**src/rtl/prco_pkg.sv**
```systemverilog
// PRCO execute-side shared definitions: widths, opcodes, condition codes, field positions.
package prco_pkg;

    localparam int DW   = 16;
    localparam int OPW  = 6;
    localparam int SELW = 3;

    // Instruction field bit positions
    localparam int OP_HI    = 15;
    localparam int OP_LO    = 11;
    localparam int SELD_HI  = 10;
    localparam int SELD_LO  = 8;
    localparam int SELA_HI  = 7;
    localparam int SELA_LO  = 5;
    localparam int SELB_HI  = 4;
    localparam int SELB_LO  = 2;
    localparam int IMM8_HI  = 7;
    localparam int SIMM5_HI = 4;

    // Opcodes as seen on q_op
    localparam logic [OPW-1:0] OP_MOV  = 6'h00;
    localparam logic [OPW-1:0] OP_MOVI = 6'h01;
    localparam logic [OPW-1:0] OP_ADD  = 6'h02;
    localparam logic [OPW-1:0] OP_ADDI = 6'h03;
    localparam logic [OPW-1:0] OP_SUB  = 6'h04;
    localparam logic [OPW-1:0] OP_SUBI = 6'h05;
    localparam logic [OPW-1:0] OP_AND  = 6'h06;
    localparam logic [OPW-1:0] OP_OR   = 6'h07;
    localparam logic [OPW-1:0] OP_XOR  = 6'h08;
    localparam logic [OPW-1:0] OP_LSL  = 6'h09;
    localparam logic [OPW-1:0] OP_LSR  = 6'h0A;
    localparam logic [OPW-1:0] OP_CMP  = 6'h0B;
    localparam logic [OPW-1:0] OP_JCC  = 6'h0C;
    localparam logic [OPW-1:0] OP_LW   = 6'h0D;
    localparam logic [OPW-1:0] OP_SW   = 6'h0E;
    localparam logic [OPW-1:0] OP_UART = 6'h0F;
    localparam logic [OPW-1:0] OP_GPIO = 6'h10;

    // Jcc condition codes (carried in the Rd field)
    localparam logic [SELW-1:0] CC_EQ  = 3'd0;
    localparam logic [SELW-1:0] CC_NE  = 3'd1;
    localparam logic [SELW-1:0] CC_GT  = 3'd2;
    localparam logic [SELW-1:0] CC_LT  = 3'd3;
    localparam logic [SELW-1:0] CC_GE  = 3'd4;
    localparam logic [SELW-1:0] CC_LE  = 3'd5;
    localparam logic [SELW-1:0] CC_AL  = 3'd6;
    localparam logic [SELW-1:0] CC_NV  = 3'd7;

endpackage

```
**src/rtl/prco_exec_alu.sv**
```systemverilog
// PRCO single-cycle ALU: result register, Z/N compare flags, branch resolution.
// The GPIO-done output exists only when PRCO_GPIO_EN is defined.
module prco_exec_alu
    import prco_pkg::*;
(
    input  logic            i_clk,
    input  logic            i_reset,
    input  logic            i_ce,
    input  logic            i_req_ram,
    input  logic [OPW-1:0]  i_op,
    input  logic [SELW-1:0] i_cond,
    input  logic [DW-1:0]   i_imm8,
    input  logic [4:0]      i_simm5,
    input  logic [DW-1:0]   i_data,
    input  logic [DW-1:0]   i_datb,
    output logic [DW-1:0]   o_result,
    output logic            o_branch,
    output logic            o_ce_ram,
    output logic            o_ce_reg,
`ifdef PRCO_GPIO_EN
    output logic            o_gpio_done,
`endif
    output logic            o_flag_z,
    output logic            o_flag_n
);

    logic [DW-1:0] r_result;
    logic          r_branch, r_ce_ram, r_ce_reg, r_flag_z, r_flag_n;
    logic [DW-1:0] w_res;
    logic          w_take, w_cmp, w_gpio;
    logic [DW-1:0] w_sext5;

    assign w_sext5 = {{(DW-5){i_simm5[4]}}, i_simm5};

    // Result mux and branch condition from the currently held flags
    always_comb begin
        w_res  = '0;
        w_take = 1'b0;
        w_cmp  = 1'b0;
        w_gpio = 1'b0;
        case (i_op)
            OP_MOV:  w_res = i_data;
            OP_MOVI: w_res = i_imm8;
            OP_ADD:  w_res = i_datb + i_data;
            OP_ADDI: w_res = i_datb + i_imm8;
            OP_SUB:  w_res = i_datb - i_data;
            OP_SUBI: w_res = i_datb - i_imm8;
            OP_AND:  w_res = i_datb & i_data;
            OP_OR:   w_res = i_datb | i_data;
            OP_XOR:  w_res = i_datb ^ i_data;
            OP_LSL:  w_res = i_datb << i_simm5[3:0];
            OP_LSR:  w_res = i_datb >> i_simm5[3:0];
            OP_CMP:  w_cmp = 1'b1;
            OP_JCC: begin
                w_res = i_imm8;
                case (i_cond)
                    CC_EQ:   w_take = r_flag_z;
                    CC_NE:   w_take = ~r_flag_z;
                    CC_GT:   w_take = ~r_flag_z & ~r_flag_n;
                    CC_LT:   w_take = r_flag_n;
                    CC_GE:   w_take = ~r_flag_n;
                    CC_LE:   w_take = r_flag_n | r_flag_z;
                    CC_AL:   w_take = 1'b1;
                    default: w_take = 1'b0;
                endcase
            end
            OP_LW, OP_SW: w_res = i_data + w_sext5;
            OP_UART: w_res = {8'h00, i_datb[7:0]};
`ifdef PRCO_GPIO_EN
            OP_GPIO: begin
                w_res  = {8'h00, i_datb[7:0]};
                w_gpio = 1'b1;
            end
`endif
            default: w_res = '0;
        endcase
    end

`ifdef PRCO_GPIO_EN
    logic r_gpio_done;
    assign o_gpio_done = r_gpio_done;

    // Remember that the completing op was GPIO, immune to later q_op changes
    always_ff @(posedge i_clk or posedge i_reset) begin
        if (i_reset)   r_gpio_done <= 1'b0;
        else           r_gpio_done <= i_ce & w_gpio;
    end
`endif

    // Result/flag registers and one-cycle completion pulses
    always_ff @(posedge i_clk or posedge i_reset) begin
        if (i_reset) begin
            r_result <= '0;
            r_branch <= 1'b0;
            r_ce_ram <= 1'b0;
            r_ce_reg <= 1'b0;
            r_flag_z <= 1'b0;
            r_flag_n <= 1'b0;
        end else begin
            r_branch <= 1'b0;
            r_ce_ram <= 1'b0;
            r_ce_reg <= 1'b0;
            if (i_ce) begin
                r_result <= w_res;
                r_branch <= w_take;
                r_ce_ram <= i_req_ram;
                r_ce_reg <= ~i_req_ram;
                if (w_cmp) begin
                    r_flag_z <= (i_datb == i_data);
                    r_flag_n <= ($signed(i_datb) < $signed(i_data));
                end
            end
        end
    end

    assign o_result = r_result;
    assign o_branch = r_branch;
    assign o_ce_ram = r_ce_ram;
    assign o_ce_reg = r_ce_reg;
    assign o_flag_z = r_flag_z;
    assign o_flag_n = r_flag_n;

endmodule

```
**src/rtl/prco_exu.sv**
```systemverilog
// PRCO execute unit: registered decoder, ALU instance, UART/GPIO output latches.
// Build option PRCO_GPIO_EN enables the GPIO opcode and the q_gpio1 latch.
module prco_exu
    import prco_pkg::*;
(
    input  logic            i_clk,
    input  logic            i_reset,
    input  logic            i_en,
    input  logic            i_ce_dec,
    input  logic [DW-1:0]   i_instr,
    output logic            q_ce_dec,
    output logic            q_fetch,
    output logic [OPW-1:0]  q_op,
    output logic [SELW-1:0] q_seld,
    output logic [SELW-1:0] q_sela,
    output logic [SELW-1:0] q_selb,
    output logic            q_third_sel,
    output logic [DW-1:0]   q_imm8,
    output logic [4:0]      q_simm5,
    output logic            q_reg_we,
    output logic            q_req_ram,
    output logic            q_req_ram_we,
    output logic            q_new_uart1_data,
    input  logic            i_ce_alu,
    input  logic            i_dec_req_ram,
    input  logic [DW-1:0]   i_data,
    input  logic [DW-1:0]   i_datb,
    output logic            q_ce_ram,
    output logic            q_ce_reg,
    output logic [DW-1:0]   q_result,
    output logic            q_should_branch,
    input  logic            i_new_data_uart1,
    output logic [7:0]      q_uart1_tx_data,
    output logic [7:0]      q_gpio1
);

    logic [OPW-1:0] w_op;
    logic           w_valid, w_reg_we, w_third, w_req_ram, w_ram_we, w_uart;
    logic           w_flag_z, w_flag_n;
    logic [7:0]     r_uart1;

    assign w_op = {1'b0, i_instr[OP_HI:OP_LO]};

    // Per-opcode control bits for the incoming instruction
    always_comb begin
        w_valid   = 1'b1;
        w_reg_we  = 1'b0;
        w_third   = 1'b0;
        w_req_ram = 1'b0;
        w_ram_we  = 1'b0;
        w_uart    = 1'b0;
        case (w_op)
            OP_MOV, OP_ADD, OP_SUB, OP_AND, OP_OR, OP_XOR: begin
                w_reg_we = 1'b1;
                w_third  = i_instr[0];
            end
            OP_MOVI, OP_ADDI, OP_SUBI, OP_LSL, OP_LSR: w_reg_we = 1'b1;
            OP_CMP, OP_JCC: ;
            OP_LW: begin
                w_reg_we  = 1'b1;
                w_req_ram = 1'b1;
            end
            OP_SW: begin
                w_req_ram = 1'b1;
                w_ram_we  = 1'b1;
            end
            OP_UART: w_uart = 1'b1;
`ifdef PRCO_GPIO_EN
            OP_GPIO: ;
`endif
            default: w_valid = 1'b0;
        endcase
    end

    // Decoder register: capture fields on accepted instruction, pulse done/fetch once
    always_ff @(posedge i_clk or posedge i_reset) begin
        if (i_reset) begin
            q_ce_dec         <= 1'b0;
            q_fetch          <= 1'b0;
            q_op             <= '0;
            q_seld           <= '0;
            q_sela           <= '0;
            q_selb           <= '0;
            q_third_sel      <= 1'b0;
            q_imm8           <= '0;
            q_simm5          <= '0;
            q_reg_we         <= 1'b0;
            q_req_ram        <= 1'b0;
            q_req_ram_we     <= 1'b0;
            q_new_uart1_data <= 1'b0;
        end else begin
            q_ce_dec <= 1'b0;
            q_fetch  <= 1'b0;
            if (i_en && i_ce_dec) begin
                q_ce_dec         <= w_valid;
                q_fetch          <= ~w_valid;
                q_op             <= w_op;
                q_seld           <= i_instr[SELD_HI:SELD_LO];
                q_sela           <= i_instr[SELA_HI:SELA_LO];
                q_selb           <= i_instr[SELB_HI:SELB_LO];
                q_third_sel      <= w_third;
                q_imm8           <= {8'h00, i_instr[IMM8_HI:0]};
                q_simm5          <= i_instr[SIMM5_HI:0];
                q_reg_we         <= w_reg_we;
                q_req_ram        <= w_req_ram;
                q_req_ram_we     <= w_ram_we;
                q_new_uart1_data <= w_uart;
            end
        end
    end

`ifdef PRCO_GPIO_EN
    logic       w_gpio_done;
    logic [7:0] r_gpio1;
`endif

    prco_exec_alu u_alu (
        .i_clk       (i_clk),
        .i_reset     (i_reset),
        .i_ce        (i_ce_alu),
        .i_req_ram   (i_dec_req_ram),
        .i_op        (q_op),
        .i_cond      (q_seld),
        .i_imm8      (q_imm8),
        .i_simm5     (q_simm5),
        .i_data      (i_data),
        .i_datb      (i_datb),
        .o_result    (q_result),
        .o_branch    (q_should_branch),
        .o_ce_ram    (q_ce_ram),
        .o_ce_reg    (q_ce_reg),
`ifdef PRCO_GPIO_EN
        .o_gpio_done (w_gpio_done),
`endif
        .o_flag_z    (w_flag_z),
        .o_flag_n    (w_flag_n)
    );

    // UART byte latch: grab the current result low byte on strobe
    always_ff @(posedge i_clk or posedge i_reset) begin
        if (i_reset)               r_uart1 <= '0;
        else if (i_new_data_uart1) r_uart1 <= q_result[7:0];
    end
    assign q_uart1_tx_data = r_uart1;

`ifdef PRCO_GPIO_EN
    // GPIO byte latch: load at the end of a GPIO op's done cycle
    always_ff @(posedge i_clk or posedge i_reset) begin
        if (i_reset)          r_gpio1 <= '0;
        else if (w_gpio_done) r_gpio1 <= q_result[7:0];
    end
    assign q_gpio1 = r_gpio1;
`else
    assign q_gpio1 = '0;
`endif

endmodule

```
**config.mk**
```make
export PLATFORM = ihp-sg13g2
export DESIGN_NAME = prco_exu
export DESIGN_NICKNAME = d
export VERILOG_FILES = /design/src/rtl/prco_pkg.sv /design/src/rtl/prco_exec_alu.sv /design/src/rtl/prco_exu.sv
export SDC_FILE = /design/constraint.sdc
export NUM_CORES = 1
export LEC_CHECK = 0
export BUFFER_PORTS_ARGS = -buffer_cell sg13g2_buf_2
export CAP_MARGIN = 20
export CORE_MARGIN = 30
export CORE_UTILIZATION = 60
export DETAILED_ROUTE_END_ITERATION = 7
export GPL_ROUTABILITY_DRIVEN = 0
export PLACE_DENSITY_LB_ADDON = 0.1
export SKIP_LAST_GASP = 1
export SLEW_MARGIN = 0
export SYNTH_ARGS = -nofsm -noshare
export SYNTH_HDL_FRONTEND = slang
export SYNTH_SLANG_ARGS = --single-unit
```
**constraint.sdc**
```tcl
create_clock -name i_clk -period 3.7 [get_ports i_clk]
set_input_delay 0.37 -clock i_clk [delete_from_list [all_inputs] [get_ports i_clk]]
set_output_delay 0.37 -clock i_clk [all_outputs]
set_load 0.005 [all_outputs]
```
==> reports/metrics.yaml, run 1 <==
grt_max_degree: 9
via_per_inst: 6.90
finClkSkew_ns: 0.00590
setup_viol: 0
synthToLayoutAreaGrowth_pct: 6.52
ant_nets: 0
cap_violations: 0
die_area_um2: 43500
ys_warn_count: 1
avgRoutedWirePerCell_um: 30.6
antennaDiodeCount: 0
grt-ovfl-total: 0
netlist-cell-type-count: 38
cellLeakagePower_nw: 538
slowest_stage: "a221oi_1"
fp-row-count: 39
seq_area_frac_synth_pct: 19.2
p_per_area_nw_per_um2: 167
syn_inst: 1123
final_cells: 1220
dpl_cell_area_um2: 13900
die_y_um: 209
grt_pass1_wl_mm: 55.7
final_util_pct: 64.5
grt_pass1_vias: 8030
power_frac_comb_pct: 45.8
fin_nets: 1273
largest_register_ffs: 16
wl_mm: 37.3
final_max_slew_viol_count: 0
postCtsSetupRepairBufs: 0
cts.sink_count: 52
drtIter0Drc: 673
drcViolationCount: 0
ctsHoldBuffers: 0
antenna_found_initial: 0
startpoint_type: "flip-flop"
rsz0062_at_grt: "false"
worst_slack_ns: 0.745
peakVddDrop_uv: 4980
cts_buffer_depth: 2
fin_crit_ns: 2.96
cts_tree: "built"
power_frac_seq_pct: 39.9
p_int_mw: 1.52
postLayoutCellArea_um2: 14100
dp.cells: 1207
grt_usage_pct: 11.3
finalHoldViolCount: 0
io_pins: 133
layout-drive-gt1-share_pct: 11.1
cp_max_fo: 8
io_buffers: 115
clockPowerShare_pct: 14.3
switching_power_uw: 844
synth-seq-cells: 52
path_clk_slew_ns: 0.04
cts_max_level: 3
start_util_pct: 60.6
crit_arrival_ns: 3.01
hp-class: "flip-flop to flip-flop"
syn_area_um2: 13200
status: "finished, final reports clean"
fin_tns_setup_ns: 0
switching_share_pct: 35.7
fmax_mhz: 338
slew_headroom_pct: 73.5
crit_family: "simple AND/OR/NAND/NOR gates"
die_width_um: 209
post-dp-hpwl_mm: 31.3
core_area_um2: 21900
critPathKind: "flip-flop to flip-flop"
tap_cells: 0
cts-root-buf: "buf_8"
period_share_pct: 79.9
crit_buf_inv: 1
numCtsBuffers: 9
holdWs_ns: 0.279
worstPathCellList: "buf_1 -> nor2b_1 -> nand2_2 -> nor3_1 -> nor3_1 -> a22oi_1 -> a21oi_1 -> a221oi_1 -> mux2_1 -> nand4_1 -> a22oi_1 -> o21ai_1"
power.total_mw: 2.36
max_stage_delay_ns: 0.49
ctsResizeCount: 0
cp_data_required_time_ns: 3.76
vias: 8412
cp-end-kind: "flip-flop"
place_ws_ns: 0.811
drv_fanout: 0
firstDrtPassIters: 5
clock_latency_ns: 0.18
worstMarginPinSlew_ns: 0.664
syn_avg_cell_area_um2: 11.8
layout by cell type, fill, tap and decap left out:
master,count
nor3_1,38
a22oi_1,38
nor3_2,1
nand4_1,16
nor2b_1,22
or2_1,14
o21ai_1,98
buf_1,97
nor2_1,143
nor4_1,14
dfrbpq_1,52
a21o_1,24
or3_1,1
inv_2,2
a21oi_1,90
a221oi_1,39
nor4_2,3
nand2_1,99
inv_1,47
a21oi_2,2
mux2_1,65
nand2_2,2
mux2_2,1
nand3b_1,3
xnor2_1,60
xor2_1,19
and3_2,1
or4_1,2
nand2b_1,29
mux4_1,3
nand3_1,22
and3_1,6
and2_1,25
tielo,17
and4_1,1
buf_8,9
buf_2,115
per-layer routing:
layer   up-vias  GRT usage (%)  routed length (um)  share of wire (%)
Metal1     4055              -                   -                  -
Metal2     3823           27.2               17000                 45
Metal3      510           18.1               16700                 45
Metal4       24          0.803                3530                9.5
Metal5        -              0                 140               0.38
power groups by stage:
stage | combinational, mW | clock, mW | sequential (mW)
final | 1.08 | 0.338 | 0.942
after floorplan | 0.770 | 0 | 0.934
after global placement | 1.06 | 0 | 0.947
after detailed placement | 1.06 | 0 | 0.950
after CTS | 1.06 | 0.345 | 0.944
after global routing | 1.18 | 0.362 | 0.953
final cells by class:
type | count | area (um2)
fill | 1267 | 7750
clock inverter | 4 | 21.8
sequential | 52 | 2550
multi-input combinational | 881 | 9210
clock buffer | 9 | 212
timing repair buffer | 212 | 1750
inverter | 45 | 249
tie | 17 | 123
final timing paths:
check                                 startpoint                              to  slack, ns  depth (start not counted)
max                          q_op[1]$_DFFE_PP0P_  u_alu.o_result[14]$_DFFE_PP0P_       0.74                         12
min in group asynchronous                i_reset   u_alu.o_result[5]$_DFFE_PP0P_       0.50                          2
max reg2reg                  q_op[1]$_DFFE_PP0P_  u_alu.o_result[14]$_DFFE_PP0P_       0.74                         12
max in group asynchronous                i_reset             q_op[0]$_DFFE_PP0P_       2.66                          4
min reg2reg                q_req_ram$_DFFE_PP0P_           q_req_ram$_DFFE_PP0P_       0.28                          2
min                        q_req_ram$_DFFE_PP0P_           q_req_ram$_DFFE_PP0P_       0.28                          2
cells in the mapped netlist:
| library cell | instances | area (um2) |
|---|---|---|
| nor2_1 | 143 | 1040 |
| buf_1 | 106 | 769 |
| nand2_1 | 99 | 719 |
| o21ai_1 | 98 | 889 |
| a21oi_1 | 90 | 816 |
| mux2_1 | 65 | 1180 |
| xnor2_1 | 60 | 871 |
| dfrbpq_1 | 52 | 2550 |
| inv_1 | 43 | 234 |
| a221oi_1 | 39 | 566 |
| a22oi_1 | 38 | 412 |
| nor3_1 | 38 | 345 |
| nand2b_1 | 29 | 263 |
| buf_2 | 26 | 236 |
| and2_1 | 25 | 227 |
| a21o_1 | 24 | 305 |
| nand3_1 | 22 | 200 |
| nor2b_1 | 22 | 200 |
| xor2_1 | 19 | 276 |
| nand4_1 | 16 | 174 |
| nor4_1 | 14 | 152 |
| or2_1 | 14 | 127 |
| and3_1 | 6 | 76.2 |
| buf_4 | 6 | 87.1 |
| buf_8 | 6 | 142 |
| mux4_1 | 3 | 114 |
| nand3b_1 | 3 | 38.1 |
| nor4_2 | 3 | 65.3 |
| a21oi_2 | 2 | 29.0 |
| inv_2 | 2 | 14.5 |
| nand2_2 | 2 | 21.8 |
| or4_1 | 2 | 29.0 |
| and3_2 | 1 | 12.7 |
| and4_1 | 1 | 14.5 |
| mux2_2 | 1 | 20.0 |
| nor3_2 | 1 | 16.3 |
| or3_1 | 1 | 12.7 |
| tielo | 1 | 7.26 |
cell families (layout without fill, tap and decap cells):
| kind of cell | Yosys count | in the layout | synth area share (%) |
|---|---|---|---|
| AOI/OAI and AO/OA | 291 | 291 | 22.8 |
| xor gates and xnor gates | 79 | 79 | 8.66 |
| DFF | 52 | 52 | 19.2 |
| muxes | 69 | 69 | 9.92 |
| buffers and inverters | 189 | 270 | 11.2 |
| other | 1 | 17 | 0.0548 |
| and+or+nand+nor | 442 | 442 | 28.2 |
worst reg2reg max path: cells and delay by family, from the launching register on:
kind | cells | stage delay [ns]
buf+inv | 1 | 0.19
mux | 1 | 0.22
compound gates | 5 | 1.07
flops | 1 | 0.25
simple gates | 5 | 1.11
Power figures use the tool's default switching activity.
==> inputs of run 2 (changes only) <==
--- a/config.mk
+++ b/config.mk
@@ -5,10 +5,11 @@
 export SDC_FILE = /design/constraint.sdc
 export NUM_CORES = 1
 export LEC_CHECK = 0
+export ABC_AREA = 1
 export BUFFER_PORTS_ARGS = -buffer_cell sg13g2_buf_2
 export CAP_MARGIN = 20
 export CORE_MARGIN = 30
-export CORE_UTILIZATION = 60
+export CORE_UTILIZATION = 59
 export DETAILED_ROUTE_END_ITERATION = 7
 export GPL_ROUTABILITY_DRIVEN = 0
 export PLACE_DENSITY_LB_ADDON = 0.1
==> constraint.sdc (replaced) <==
create_clock -name i_clk -period 3 [get_ports i_clk]
set_input_delay 0.3 -clock i_clk [delete_from_list [all_inputs] [get_ports i_clk]]
set_output_delay 0.3 -clock i_clk [all_outputs]
set_load 0.005 [all_outputs]
==> run 2 against run 1 <==
  * Die area decreased by 7.9%
  * Combinational power fell by 19%
  * Clock skew fell by 0.0028 ns
  * Register-to-register slack worse by 0.46 ns
  * Hold slack worse by 0.034 ns
  * Total power rose by 0.93%
  * Global-route usage down 0.54 points
  * Cell count up 0.33%
  * Sequential share of layout area grew 2.1 points
  * Synthesized area fell by 13%
  * Non-clock buffer count decreased by 41
  * Flip-flop and latch count is the same
  * Critical path type unchanged
  * Largest cell class unchanged
==> reports/metrics.yaml, run 2 <==
status: "finished, final reports clean"  # unchanged
place_ws_ns: 0.383  # was 0.811 ns
postCtsSetupRepairBufs: 0  # unchanged
tap_cells: 0  # unchanged
cp_data_required_time_ns: 3.05  # was 3.76 ns
synth_comb_area_leader: "simple AND/OR/NAND/NOR gates"  # unchanged
crit_arrival_ns: 2.76  # was 3.01 ns
die_width_um: 200  # was 209 um
finalHoldViolCount: 0  # unchanged
synthTopCellsByCount: "nand2_1, inv_1, nor2_1"  # was nor2_1, buf_1, nand2_1
yosys.area.top_type: "dfrbpq_1"  # unchanged
ys_warn_count: 1  # unchanged
cap_violations: 0  # unchanged
io_pins: 133  # unchanged
synth_xor_area_share_pct: 4.76  # was 8.66%
path_common_cell: "nand3_1"
drcViolationCount: 0  # unchanged
clock_latency_ns: 0.18  # about the same
fmax_mhz: 369  # was 338 MHz
io_buffers: 115  # unchanged
fin_tns_setup_ns: 0  # unchanged
cts.sink_count: 52  # unchanged
ctsResizeCount: 0  # unchanged
start_util_pct: 59.3  # was 60.6%
ctsHoldBuffers: 0  # unchanged
grt_usage_pct: 10.7  # was 11.3%
crit_buf_inv: 0  # was 1
crit_family: "simple AND/OR/NAND/NOR gates"  # unchanged
rsz0062_at_grt: "false"  # unchanged
antenna_found_initial: 0  # unchanged
vias: 7698  # was 8412
worstMarginPinSlew_ns: 0.499  # was 0.664 ns
worst_slack_ns: 0.289  # was 0.745 ns
dr_wl_metal3_mm: 15.9  # was 16.7 mm
reg2regPathDepth: 21  # was 12
cp-end-kind: "flip-flop"  # unchanged
synthToLayoutAreaGrowth_pct: 8.99  # was 6.52%
grt_pass1_wl_mm: 49.1  # was 55.7 mm
max_stage_delay_ns: 0.28  # was 0.49 ns
cellLeakagePower_nw: 472  # was 538 nW
drtIter0Drc: 512  # was 673
netlist-cell-type-count: 33  # was 38
cp.depth: 21  # was 12
cts_tree: "built"  # unchanged
numCtsBuffers: 9  # unchanged
finClkSkew_ns: 0.00311  # was 0.00590 ns
wl_metal4_mm: 2.03  # was 3.53 mm
r2r_slack_ns: 0.29  # was 0.74 ns
cts_max_level: 3  # unchanged
crit_end: "u_alu.o_result[11]$_DFFE_PP0P_"  # was u_alu.o_result[14]$_DFFE_PP0P_
seq_area_frac_synth_pct: 22.0  # was 19.2%
slowest_stage: "nand3_1"  # was a221oi_1
yosysMostFrequentCell: "nand2_1"  # was nor2_1
post-dp-hpwl_mm: 28.1  # was 31.3 mm
yosys.area.top_type_share_pct: 22.0  # was 19.2%
setup_viol: 0  # unchanged
startpoint_type: "flip-flop"  # unchanged
syn_inst: 1119  # was 1123
synth-seq-cells: 52  # unchanged
cts_buffer_depth: 2  # unchanged
fin_nets: 1277  # was 1273
slew_headroom_pct: 80.1  # was 73.5%
layout_common_cells: "nand2_1, inv_1, buf_2"  # was nor2_1, buf_2, nand2_1
cts-root-buf: "buf_8"  # unchanged
fin_crit_ns: 2.71  # was 2.96 ns
cp_max_fo: 8  # unchanged
syn_area_um2: 11600  # was 13200 um2
crit_path_start: "q_op[3]$_DFFE_PP0P_"  # was q_op[1]$_DFFE_PP0P_
die_area_um2: 40100  # was 43500 um2
antennaDiodeCount: 0  # unchanged
ys_top_cells_by_area: "dfrbpq_1, nand2_1, o21ai_1"  # was dfrbpq_1, mux2_1, nor2_1
grt_pass1_vias: 7373  # was 8030
worstPathCellList: "nor2_2 -> nand3_1 -> nand2_2 -> nand3_1 -> o21ai_1 -> nand2_2 -> nand2_2 -> nand2_2 -> nand3_1 -> nand3_1 -> nand3_1 -> nand3_1 -> nand2_2 -> nand3_1 -> nand2_2 -> nand2_1 -> xor2_1 -> nand2_1 -> nand4_1 -> nor3_1 -> a21oi_1"  # was buf_1 -> nor2b_1 -> nand2_2 -> nor3_1 -> nor3_1 -> a22oi_1 -> a21oi_1 -> a221oi_1 -> mux2_1 -> nand4_1 -> a22oi_1 -> o21ai_1
firstDrtPassIters: 4  # was 5
largest_register_ffs: 16  # unchanged
die_y_um: 200  # was 209 um
synth_compound_area_share_pct: 21.1  # was 22.8%
r2r_end: "u_alu.o_result[11]$_DFFE_PP0P_"  # was u_alu.o_result[14]$_DFFE_PP0P_
grt-ovfl-total: 0  # unchanged
hp-class: "primary input to flip-flop"  # was flip-flop to flip-flop
highest_layer: "Metal5"  # unchanged
drv_fanout: 0  # unchanged
wl_mm: 33.0  # was 37.3 mm
avgRoutedWirePerCell_um: 26.9  # was 30.6 um
grt_max_degree: 9  # unchanged
peakVddDrop_uv: 5610  # was 4980 uV
period_share_pct: 90.4  # was 79.9%
via_per_inst: 6.29  # was 6.90
yosys.area_share.simple_pct: 38.2  # was 28.2%
metal2_length_mm: 15.0  # was 17.0 mm
path_clk_slew_ns: 0.03  # was 0.04 ns
postLayoutCellArea_um2: 12600  # was 14100 um2
synth_ff_type: "dfrbpq_1"  # unchanged
dpl_cell_area_um2: 12400  # was 13900 um2
reg2reg_from: "q_op[3]$_DFFE_PP0P_"  # was q_op[1]$_DFFE_PP0P_
p_per_area_nw_per_um2: 189  # was 167 nW/um2
hold_path_depth: 2  # unchanged
layout-drive-gt1-share_pct: 12.5  # was 11.1%
core_area_um2: 19500  # was 21900 um2
synthMuxAreaShare_pct: 0.783  # was 9.92%
ant_nets: 0  # unchanged
critPathKind: "flip-flop to flip-flop"  # unchanged
fp-row-count: 37  # was 39
final_common_cell: "nand2_1"  # was nor2_1
worstHoldStart: "i_dec_req_ram"  # was q_req_ram$_DFFE_PP0P_
final_max_slew_viol_count: 0  # unchanged
syn_avg_cell_area_um2: 10.4  # was 11.8 um2
run 2: report_power, final:
| part | switching [mW] | internal [mW] |
|---|---|---|
| logic | 0.549 | 0.323 |
| clock network | 0.187 | 0.225 |
| registers | 0.0515 | 1.05 |
run 2: worst min-delay path by stage:
stage / to / slack [ns]
2_1_floorplan: q_req_ram_we$_DFFE_PP0P_ / 0.27
3_3_place_gp: u_alu.o_result[9]$_DFFE_PP0P_ / 0.28
3_5_place_dp: q_req_ram_we$_DFFE_PP0P_ / 0.28
4_1_cts: u_alu.o_ce_reg$_DFF_PP0_ / 0.23
5_1_grt: u_alu.o_ce_reg$_DFF_PP0_ / 0.22
6_report: u_alu.o_ce_reg$_DFF_PP0_ / 0.24
run 2: cell families (layout without fill, tap and decap cells):
kind of cell / count (synthesis) / in the layout
compound gates: 252 / 252
flops: 52 / 52
other cells: 1 / 17
buf+inv: 233 / 322
simple gates: 538 / 538
xor+xnor: 38 / 38
mux: 5 / 5
run 2: final cells by class:
type | instances | area [um2]
Clock inverter | 4 | 21.8
Clock buffer | 9 | 212
Sequential cell | 52 | 2550
Tie cell | 17 | 123
Inverter | 138 | 758
Multi-Input combinational cell | 833 | 7520
Fill cell | 1181 | 6910
Timing Repair Buffer | 171 | 1450
run 2: routing by layer:
layer   GRT usage (%)  vias up
Metal1              -     3851
Metal2           24.8     3498
Metal4          0.123        5
Metal3           18.6      344
Metal5              0        -
run 2: through the flow:
stage / hold slack (ns) / power [mW] / cells / util, %
2_1_floorplan: 0.274 / 1.69 / 1135 / -
3_3_place_gp: 0.278 / 1.95 / 1211 / 63.5
3_5_place_dp: 0.283 / 1.96 / 1211 / 63.5
4_1_cts: 0.233 / 2.38 / 1224 / 64.7
5_1_grt: 0.222 / 2.52 / 1224 / 64.7
6_report: 0.245 / 2.38 / 1224 / 64.7
